--- config.mk ---
export PLATFORM = asap7
export DESIGN_NAME = vga_timing_gen
export DESIGN_NICKNAME = d
export VERILOG_FILES = /design/src/rtl/vga_timing_gen.sv
export SDC_FILE = /design/constraint.sdc
export NUM_CORES = 1
export LEC_CHECK = 0
export ABC_AREA = 1
export ABC_CLOCK_PERIOD_IN_PS = 750
export CAP_MARGIN = 5
export CORE_UTILIZATION = 30
export CORNER = WC
export DETAILED_ROUTE_END_ITERATION = 7
export DONT_BUFFER_PORTS = 1
export SYNTH_ARGS = -nofsm -noshare
export SYNTH_HDL_FRONTEND = slang
export SYNTH_SLANG_ARGS = --single-unit
--- constraint.sdc ---
# times in ps, capacitances in fF
create_clock -name clk -period 750 [get_ports clk]
set_input_delay 75 -clock clk [delete_from_list [all_inputs] [get_ports clk]]
set_output_delay 75 -clock clk [all_outputs]
set_load 5 [all_outputs]
--- src/rtl/vga_timing_gen.sv ---
// vga_timing_gen: 640x480@60 raster timing from the 50 MHz system clock.
// Produces x/y pixel coordinates, active-low hsync/vsync, blank_n, the DAC
// pixel clock and per-pixel / per-frame strobes. Every output is registered.
// Optional feature macro: VGA_SYNC_DELAY_EN adds a SYNC_DELAY-stage pipeline,
// advanced on pix_tick, to hsync/vsync/blank_n so they line up with the
// downstream renderer's RGB latency. x/y/frame_start are never delayed.
module vga_timing_gen #(
  parameter int HRES       = 640,
  parameter int VRES       = 480,
  parameter int H_FP       = 16,
  parameter int H_SYNC     = 96,
  parameter int H_BP       = 48,
  parameter int V_FP       = 10,
  parameter int V_SYNC     = 2,
  parameter int V_BP       = 33,
  parameter int CLK_DIV    = 2,
  parameter int SYNC_DELAY = 2
) (
  input  logic       clk,
  input  logic       rst,
  output logic [9:0] x,
  output logic [9:0] y,
  output logic       hsync,
  output logic       vsync,
  output logic       blank_n,
  output logic       sync_n,
  output logic       vga_clk,
  output logic       pix_tick,
  output logic       frame_start
);

  localparam int HTOT  = HRES + H_FP + H_SYNC + H_BP;
  localparam int VTOT  = VRES + V_FP + V_SYNC + V_BP;
  localparam int DIV_W = $clog2(CLK_DIV);

  localparam logic [DIV_W-1:0] DIV_MAX  = DIV_W'(CLK_DIV - 1);
  localparam logic [DIV_W-1:0] DIV_HALF = DIV_W'(CLK_DIV / 2);
  localparam logic [9:0] X_MAX = 10'(HTOT - 1);
  localparam logic [9:0] Y_MAX = 10'(VTOT - 1);
  localparam logic [9:0] X_ACT = 10'(HRES);
  localparam logic [9:0] Y_ACT = 10'(VRES);
  localparam logic [9:0] H_SS  = 10'(HRES + H_FP);
  localparam logic [9:0] H_SE  = 10'(HRES + H_FP + H_SYNC);
  localparam logic [9:0] V_SS  = 10'(VRES + V_FP);
  localparam logic [9:0] V_SE  = 10'(VRES + V_FP + V_SYNC);

  // Reject configurations the 10-bit counters or the divider cannot honour.
  generate
    if (CLK_DIV < 2 || (CLK_DIV % 2) != 0) begin : g_bad_div
      $error("vga_timing_gen: CLK_DIV must be even and >= 2");
    end
    if (HTOT > 1024 || VTOT > 1024) begin : g_bad_tot
      $error("vga_timing_gen: HTOT and VTOT must be <= 1024");
    end
    if (SYNC_DELAY < 1) begin : g_bad_dly
      $error("vga_timing_gen: SYNC_DELAY must be >= 1");
    end
  endgenerate

  logic [DIV_W-1:0] div_q, div_d;
  logic [9:0]       x_q, x_d, y_q, y_d;
  logic             tick_q, tick_d;
  logic             vclk_q, vclk_d;
  logic             fs_q, fs_d;
  logic             hs_q, hs_d, vs_q, vs_d, bn_q, bn_d;

  // Next-state: divider phase, raster position and syncs derived from the next position.
  always_comb begin
    div_d  = (div_q == DIV_MAX) ? '0 : div_q + 1'b1;
    tick_d = (div_d == DIV_MAX);
    vclk_d = (div_d >= DIV_HALF);
    x_d    = x_q;
    y_d    = y_q;
    fs_d   = 1'b0;
    if (tick_q) begin
      if (x_q == X_MAX) begin
        x_d = '0;
        if (y_q == Y_MAX) begin
          y_d  = '0;
          fs_d = 1'b1;
        end else begin
          y_d = y_q + 10'd1;
        end
      end else begin
        x_d = x_q + 10'd1;
      end
    end
    hs_d = !((x_d >= H_SS) && (x_d < H_SE));
    vs_d = !((y_d >= V_SS) && (y_d < V_SE));
    bn_d = (x_d < X_ACT) && (y_d < Y_ACT);
  end

  // State registers; syncs only move with the coordinates they describe.
  always_ff @(posedge clk or posedge rst) begin
    if (rst) begin
      div_q  <= '0;
      x_q    <= '0;
      y_q    <= '0;
      tick_q <= 1'b0;
      vclk_q <= 1'b0;
      fs_q   <= 1'b0;
      hs_q   <= 1'b1;
      vs_q   <= 1'b1;
      bn_q   <= 1'b0;
    end else begin
      div_q  <= div_d;
      x_q    <= x_d;
      y_q    <= y_d;
      tick_q <= tick_d;
      vclk_q <= vclk_d;
      fs_q   <= fs_d;
      if (tick_q) begin
        hs_q <= hs_d;
        vs_q <= vs_d;
        bn_q <= bn_d;
      end
    end
  end

`ifdef VGA_SYNC_DELAY_EN
  logic [SYNC_DELAY-1:0] hs_dly_q, vs_dly_q, bn_dly_q;

  // Per-pixel shift of the aligned syncs; reset fills with inactive levels.
  always_ff @(posedge clk or posedge rst) begin
    if (rst) begin
      hs_dly_q <= '1;
      vs_dly_q <= '1;
      bn_dly_q <= '0;
    end else if (tick_q) begin
      hs_dly_q[0] <= hs_q;
      vs_dly_q[0] <= vs_q;
      bn_dly_q[0] <= bn_q;
      for (int i = 1; i < SYNC_DELAY; i++) begin
        hs_dly_q[i] <= hs_dly_q[i-1];
        vs_dly_q[i] <= vs_dly_q[i-1];
        bn_dly_q[i] <= bn_dly_q[i-1];
      end
    end
  end

  assign hsync   = hs_dly_q[SYNC_DELAY-1];
  assign vsync   = vs_dly_q[SYNC_DELAY-1];
  assign blank_n = bn_dly_q[SYNC_DELAY-1];
`else
  assign hsync   = hs_q;
  assign vsync   = vs_q;
  assign blank_n = bn_q;
`endif

  assign x           = x_q;
  assign y           = y_q;
  assign sync_n      = 1'b0;
  assign vga_clk     = vclk_q;
  assign pix_tick    = tick_q;
  assign frame_start = fs_q;

endmodule

==> results of run 1 <==
## per-layer routing
layer,GRT usage (%),vias to the layer above
M7,0,-
M2,10.0,788
M3,8.73,61
M4,1.63,18
M5,1.62,0
M1,-,556
M6,0,0
## state kept, by name (all words and copies together) (netlist names)
register,cells
frame_start,1
hsync,1
blank_n,1
x,10
y,10
pix_tick,1
vsync,1
## timing repair
action | in CTS | in global routing
endpoints found under the hold margin | 4 | 0
hold buffers | 1 | 0
endpoints found under the setup margin | 0 | 0
## layout make-up
type	count	area (sq um)	area share, %
sequential	25	9.48	35.0
tie	26	1.14	4.20
inverter	37	1.66	6.15
multi-input combinational	108	12.3	45.3
timing repair buffer	3	0.219	0.809
clock buffer	4	0.423	1.56
tap	64	1.87	6.90
## synthesized netlist by cell type
cell / instances
AND2x4: 1
NOR3x1: 4
TIEHIx1: 1
BUFx3: 1
NAND2x1: 20
OR3x1: 1
NOR3x2: 1
AND2x2: 8
AND3x1: 3
DFFASRHQNx1: 25
AOI21x1: 11
NAND3x2: 1
AND4x2: 1
NAND2x2: 3
AND4x1: 1
NOR2x2: 4
NAND3x1: 4
OA21x2: 4
BUFx4f: 1
OAI21x1: 6
OR2x2: 1
OR4x1: 1
INVx1: 34
BUFx12f: 1
XOR2x2: 9
INVx2: 3
BUFx2: 2
TIELOx1: 1
AOI211x1: 1
NOR2x1: 20
AO21x1: 3
## path summary, 6_finish.rpt
| kind | end | depth (start not counted) | slack (ps) |
|---|---|---|---|
| min in group clk | y[7] | 1 | 98 |
| hold reg to reg | y[7] | 1 | 98 |
| setup / recovery | vsync | 8 | 249 |
| max in group asynchronous | vsync | 3 | 556 |
| hold / removal | y[9] | 2 | 24 |
| setup reg to reg | vsync | 8 | 249 |
## report_power, final
group,internal [mW],switching [mW],total (mW)
Sequential,0.0190,0,0.0190
Combinational,0.000119,0.00146,0.00180
Clock,0.00764,0.00940,0.0170
## through the flow
stage,power [mW],hold WS (ps),cells
after global routing,0.0395,24.9,267
final,0.0379,24.3,267
after global placement,0.0214,97.5,262
after detailed placement,0.0214,97.6,262
after CTS,0.0385,25.6,267
after floorplan,0.0213,82.3,201
## cell families (layout without fill, tap and decap cells)
kind of cell	after synthesis	after routing	synth area share [%]
and+or+nand+nor	74	74	33.2
DFF	25	25	39.3
buffers and inverters	42	44	9.44
xor gates and xnor gates	9	9	5.99
AOI/OAI and AO/OA	25	25	11.7
other	2	26	0.363
==> flow_summary.toml, run 1 <==
[placed_design]
preCtsSetupSlack_ps = 253
place_area_sq_um = 26.6
hpwl_um = 347
port_buffers = 0
gp_congestion = 0.509

[final_layout]
layout_commonest_cell = "INVx1"
area_growth_pct = 12.2
nets = 206
mostFrequentLayoutCells = "INVx1 (34), DFFASRHQNx1 (25), TIEHIx1 (25)"
nFillCells = 400
n_antenna_cell = 0
stdcell_area_sq_um = 27.0
drive_gt1_share_pct = 21.2
final_util_pct = 35.1

[floorplanning]
die_h_um = 11.0
die_w_um = 11.0
core_area_sq_um = 77.0
start_util_pct = 31.3
pin_count = 29
die_area_sq_um = 120
fp-row-count = 32

[cts]
cts-htree-levels = 1
worstSkewPairLatency_ps = 75
cts_num_sinks = 25
cts_tree = "built"
root_buffer = "BUFx2"
cts_buffer_depth = 2
cts_setup_buffers = 0
cts_resized = 0
cts_buffers = 3
clk_pin_slew_ps = 69

[timing]
fin_crit_sh_pct = 66.8
setup_tns_ps = 0
timing.final.max_slew_violations = 0
setup_violations = 0
fmax_mhz = 2000
clock-skew-final_ps = 9.22
slew-limit-headroom_pct = 48.8
setup_ws_ps = 249
rsz0062_at_grt = "no"
tightestPinTransition_ps = 164
hold_violations = 0
fin_crit_ps = 501

[worst_setup_path]
path_common_cell = "NAND3x1"
max_stage_delay_ps = 167
cp.buffers_inverters = 0
critical_path_class = "reg2reg"
r2r_start = "pix_tick"
critPathTopFamily = "simple AND/OR/NAND/NOR gates"
crit_start = "pix_tick"
slowest_stage = "DFFASRHQNx1"
crit_path_end_kind = "flip-flop"
crit_chain = "NOR2x2 > NAND2x2 > NOR3x2 > NAND2x1 > NAND3x1 > NAND3x1 > NOR2x1 > AOI21x1"
cp_max_fo = 10
worstSetupStartpointType = "flip-flop"
arrival_ps = 558
required_ps = 807

[routing]
drtIter0Drc = 25
wl_per_cell_um = 1.59
wl_m4_um = 34
first_pass_iters = 2
wl_m2_um = 174
drt_wl_total_um = 424
routed.top_layer = "M5"
wl_m3_um = 198
antenna_left = 0
vias = 1423
routed_via_density = 5.33
route.detailed.drc = 0

[run_status]
outcome = "complete, no violations"

[run]
maxCapViolCount = 0

[yosys]
syn-cell-area_sq_um = 24.1
syn_area_per_cell_sq_um = 0.136
ys_top_cells_by_area = "DFFASRHQNx1 (39%), NAND2x1 (7.3%), NOR2x1 (7.3%)"
yosysWarnings = 1
ys_seq_area_share_pct = 39.3
ys_ff_latch = 25
synth_top_area_share_pct = 39.3
synth_top_area_cell = "DFFASRHQNx1"
synth.distinct_cells = 31
synthCells = 177

[power]
cellPowerDensity_nw_per_um2 = 1400
peakVddDrop_mv = 0.644
power_leakage_nw = 278

[grt]
grt_pass1_wl_um = 693
grt_usage_pct = 4.51
grt_max_degree = 15
grt.overflow.total = 0
grt_pass1_vias = 1388

[min_path]
hold_class = "in2async"
(Power assumes the default switching activity.)
==> run 2: changes to the inputs <==
--- a/config.mk
+++ b/config.mk
@@ -5,8 +5,8 @@
 export SDC_FILE = /design/constraint.sdc
 export NUM_CORES = 1
 export LEC_CHECK = 0
-export ABC_AREA = 1
-export ABC_CLOCK_PERIOD_IN_PS = 750
+export ABC_AREA = 0
+export ABC_CLOCK_PERIOD_IN_PS = 420
 export CAP_MARGIN = 5
 export CORE_UTILIZATION = 30
 export CORNER = WC
==> constraint.sdc (replaced) <==
# times in ps, capacitances in fF
create_clock -name clk -period 420 [get_ports clk]
set_input_delay 42 -clock clk [delete_from_list [all_inputs] [get_ports clk]]
set_output_delay 42 -clock clk [all_outputs]
set_load 5 [all_outputs]
==> run 2 against run 1 <==
Net effect: flip-flop and latch count unchanged; fmax increased by 1.7%; critical path type unchanged; critical endpoint is now y[8]; the run now ends with setup timing unresolved; clock-buffer cell count unchanged; largest cell class is now registers; core utilization increased by 4.9 points; largest power group unchanged; total power increased by 77%.
==> flow_summary.toml, run 2 <==
[yosys]
synthMostInstantiatedCell = "INVx1"
syn_area_per_cell_sq_um = 0.144
async_reset_ff_share_pct = 100
ys.flop_type = "DFFASRHQNx1"
ys_seq_area_share_pct = 48.0
synthCells = 137
syn-cell-area_sq_um = 19.7
synth_top_area_cell = "DFFASRHQNx1"
synth.distinct_cells = 27
synthTopCellsByCount = "INVx1 (29), DFFASRHQNx1 (25), XNOR2x2 (11)"
ys_ff_latch = 25
yosysWarnings = 1
ys_top_cells_by_area = "DFFASRHQNx1 (48%), XNOR2x2 (8.9%), INVx1 (6.4%)"
synth_top_area_share_pct = 48.0

[worst_setup_path]
r2r_start = "x[3]"
r2r_slack_ps = -73
crit_path_end_kind = "flip-flop"
critical_path_class = "reg2reg"
critPathTopFamily = "simple AND/OR/NAND/NOR gates"
r2r_end = "y[8]"
crit_chain = "OR5x1 > OR5x2 > OR3x1 > OR4x1 > XNOR2x2"
required_ps = 469
max_stage_delay_ps = 109
worstSetupStartpointType = "flip-flop"
cp_max_fo = 8
reg2regPathDepth = 5
cp.buffers_inverters = 0
arrival_ps = 542
slowest_stage = "OR5x2"

[cts]
clk_pin_slew_ps = 66
cts_num_sinks = 25
cts_buffers = 3
cts_tree = "built"
cts_buffer_depth = 2
cts-htree-levels = 1
worstSkewPairLatency_ps = 74
root_buffer = "BUFx2"

[timing]
rsz0062_at_grt = "yes"
hold_violations = 0
tightestPinTransition_ps = 220
timing.final.max_slew_violations = 0
fin_crit_sh_pct = 117
slew-limit-headroom_pct = 31.1
whs_ps = 11.3
setup_violations = 12
setup_ws_ps = -72.7
setup_tns_ps = -545
clock-skew-final_ps = 7.91
fin_crit_ps = 493
fmax_mhz = 2030

[placed_design]
place_area_sq_um = 24.5
dp.cells = 249
preCtsSetupSlack_ps = -77.9
port_buffers = 0
hpwl_um = 309
gp_congestion = 0.501

[final_layout]
layoutNonFillerInstCount = 256
nets = 201
layout_commonest_cell = "BUFx2"
stdcell_area_sq_um = 25.2
mostFrequentLayoutCells = "BUFx2 (40), INVx1 (29), DFFASRHQNx1 (25), TIEHIx1 (25), XNOR2x2 (11)"
n_antenna_cell = 0
final_util_pct = 40.0
area_growth_pct = 27.7
drive_gt1_share_pct = 35.9

[routing]
vias = 1388
drt_wl_total_um = 375
wl_m2_um = 160
first_pass_iters = 2
route.detailed.drc = 0
wl_per_cell_um = 1.46
drtIter0Drc = 26
wl_m4_um = 28
antenna_left = 0
wl_m3_um = 167
routed_via_density = 5.42

[power]
power_leakage_nw = 298
cellPowerDensity_nw_per_um2 = 2660
peakVddDrop_mv = 0.813
total_power_mw = 0.0670

[grt]
grt_max_degree = 17
grt_usage_pct = 4.69
grt_pass1_wl_um = 597
grt.overflow.total = 0
grt_pass1_vias = 1261

[floorplanning]
start_util_pct = 31.3
die_area_sq_um = 102
pin_count = 29
die_w_um = 10.1
core_area_sq_um = 63.0
die_h_um = 10.1
fp-row-count = 29

[run]
maxCapViolCount = 0

[run_status]
violations = "setup timing"
outcome = "finished, violations left"

[min_path]
hold_class = "in2async"
==> run 2: where the power goes <==
| part | internal, mW | switching, mW |
|---|---|---|
| combinational | 0.000215 | 0.00262 |
| sequential | 0.0339 | 0 |
| clock | 0.0136 | 0.0163 |
==> run 2: logic make-up after synthesis <==
family | Yosys count | synth area share [%]
AO/OA/AOI/OAI | 14 | 7.90
buffers and inverters | 37 | 10.3
AND/OR/NAND/NOR | 45 | 21.9
flip-flops | 25 | 48.0
other | 2 | 0.443
XOR/XNOR | 14 | 11.5
==> run 2: cell type report <==
class                   instances  area [sq um]
inverters                      29          1.27
clock buffers                   4         0.423
tie cells                      26          1.14
fillers                       331          37.8
repair buffers                 41          3.05
flip-flops and latches         25          9.48
well taps                      58          1.69
multi-input cells              73          8.16
==> run 2: timing repair <==
item                                   CTS  global route
endpoints found under the hold margin   13             0
pin swaps                                9             2
setup buffers                            1             1
setup endpoints to repair               13            14
gates resized for setup                  2             1
hold buffers                             1             0
cloned                                   0             0
==> run 2: worst max path at each step <==
stage	slack, ps	end	startpoint	depth (start not counted)
detailed placement	-78	vsync	x[3]	6
global placement	-72	vsync	x[3]	6
finish	-73	y[8]	x[3]	5
global route	-85	y[8]	x[3]	5
CTS	-77	y[8]	x[3]	5
floorplan	-139	vsync	pix_tick	9
==> run 2: per-layer routing <==
metal	vias up	track usage (%)	part of all wire (%)
M5	0	2.03	4.8
M1	532	-	-
M4	18	1.50	7.5
M2	773	10.7	43
M3	65	8.71	45
M7	-	0	0
M6	0	0	0
==> run 3: changes to the inputs <==
--- a/config.mk
+++ b/config.mk
@@ -5,7 +5,7 @@
 export SDC_FILE = /design/constraint.sdc
 export NUM_CORES = 1
 export LEC_CHECK = 0
-export ABC_AREA = 0
+export ABC_AREA = 1
 export ABC_CLOCK_PERIOD_IN_PS = 420
 export CAP_MARGIN = 5
 export CORE_UTILIZATION = 30
==> run 3 against run 2 <==
Net effect: the flow now finishes without violations; total power shrank 7.0%; clock power fell by 17%; highest routed layer unchanged; critical endpoint is now blank_n; global-route usage is 0.093 points lower.
==> flow_summary.toml, run 3 (synthesized netlist as in run 1, its figures left out) <==
[run_status]
outcome = "complete, no violations"

[min_path]
hold_class = "in2async"

[routing]
routed_via_density = 5.24
drt_wl_total_um = 436
wl_per_cell_um = 1.42
wl_m4_um = 25
first_pass_iters = 2
antenna_left = 0
vias = 1613
drtIter0Drc = 27
wl_m2_um = 190
wl_m3_um = 203
route.detailed.drc = 0

[worst_setup_path]
required_ps = 472
cp_max_fo = 5
crit_path_end_kind = "flip-flop"
r2r_end = "blank_n"
r2r_start = "x[4]"
worstSetupStartpointType = "flip-flop"
r2r_slack_ps = 5
reg2regPathDepth = 8
arrival_ps = 466
critical_path_class = "reg2reg"

[grt]
grt_usage_pct = 4.59
grt.overflow.total = 0
grt_max_degree = 14
grt_pass1_vias = 1499
grt_pass1_wl_um = 709

[placed_design]
gp_congestion = 0.532
port_buffers = 0
preCtsSetupSlack_ps = 6.33
hpwl_um = 356

[timing]
fmax_mhz = 2410
fin_crit_ps = 415
slew-limit-headroom_pct = 67.4
hold_violations = 0
rsz0062_at_grt = "yes"
fin_crit_sh_pct = 98.7
timing.final.max_slew_violations = 0
setup_tns_ps = 0
setup_violations = 0
setup_ws_ps = 5.50
whs_ps = 3.82
clock-skew-final_ps = 7.46
tightestPinTransition_ps = 104

[final_layout]
final_util_pct = 39.3
nets = 247
seqCellArea_sq_um = 9.48
n_antenna_cell = 0
mostFrequentLayoutCells = "BUFx2 (43), INVx1 (33), DFFASRHQNx1 (25), TIEHIx1 (25), NAND2x1 (19)"
area_growth_pct = 25.6
multi_input_area_sq_um = 12.5
nFillCells = 408
drive_gt1_share_pct = 36.5
layout_commonest_cell = "BUFx2"

[floorplanning]
pin_count = 29
fp-row-count = 32
die_w_um = 11.0
die_h_um = 11.0
die_area_sq_um = 120
start_util_pct = 31.3
core_area_sq_um = 77.0

[cts]
cts-htree-levels = 1
cts_num_sinks = 25
root_buffer = "BUFx2"
cts_tree = "built"
cts_buffers = 3
cts_buffer_depth = 2
clk_pin_slew_ps = 69
worstSkewPairLatency_ps = 77

[power]
cellPowerDensity_nw_per_um2 = 2060
power_leakage_nw = 360
peakVddDrop_mv = 0.778
total_power_mw = 0.0623

[run]
maxCapViolCount = 0
-- run 3: cell type report --
class,instances,share of cell area (%)
Sequential cell,25,31.3
Tap cell,64,6.17
Tie cell,26,3.76
Timing Repair Buffer,44,11.1
Multi-Input combinational cell,108,41.1
Clock buffer,4,0.963
Inverter,37,5.54
-- run 3: power by group --
group	internal [mW]	total, mW	leakage [nW]	switching, mW
Combinational	0.000487	0.00356	304	0.00277
Clock	0.00759	0.0248	3.77	0.0172
Sequential	0.0339	0.0339	52.8	0
-- run 3: worst max path at each step --
stage,slack (ps),start,depth (start not counted),endpoint
floorplan,-1,y[0],10,vsync
global placement,6,x[1],8,hsync
detailed placement,6,x[2],8,vsync
CTS,0.3,y[0],10,vsync
global route,-11,x[4],8,blank_n
finish,5,x[4],8,blank_n
-- run 3: timing repair --
action,CTS,global route
hold buffers,3,0
endpoints found under the hold margin,8,0
pin swaps,2,4
setup endpoints to repair,4,6
setup buffers,5,2
gates resized for setup,3,4
cloned,0,0
-- run 3: per-layer routing --
metal  share of wire (%)  track usage [%]  vias to the layer above
M7                     0                0                        -
M6                     0                0                        0
M5                   3.9             1.62                        0
M4                   5.7            0.964                       22
M3                    47             8.90                       69
M2                    44             10.9                      883
M1                     -                -                      639
-- run 3: worst max-delay path, stage by stage (launching register included) --
cell and delay, ps:
DFFASRHQNx1 134, NOR2x2 32, BUFx3 35, AND4x2 68
XOR2x2 46, OAI21x1 19, NAND2x1 20, NAND2x1 16
OAI21x1 19
-- run 3: through the flow --
| step | area [sq um] | std cells |
|---|---|---|
| after global routing | 30.3 | 308 |
| after floorplan | 25.2 | 201 |
| after global placement | 29.0 | 294 |
| after CTS | 30.0 | 306 |
| final | 30.3 | 308 |
| after detailed placement | 29.0 | 294 |
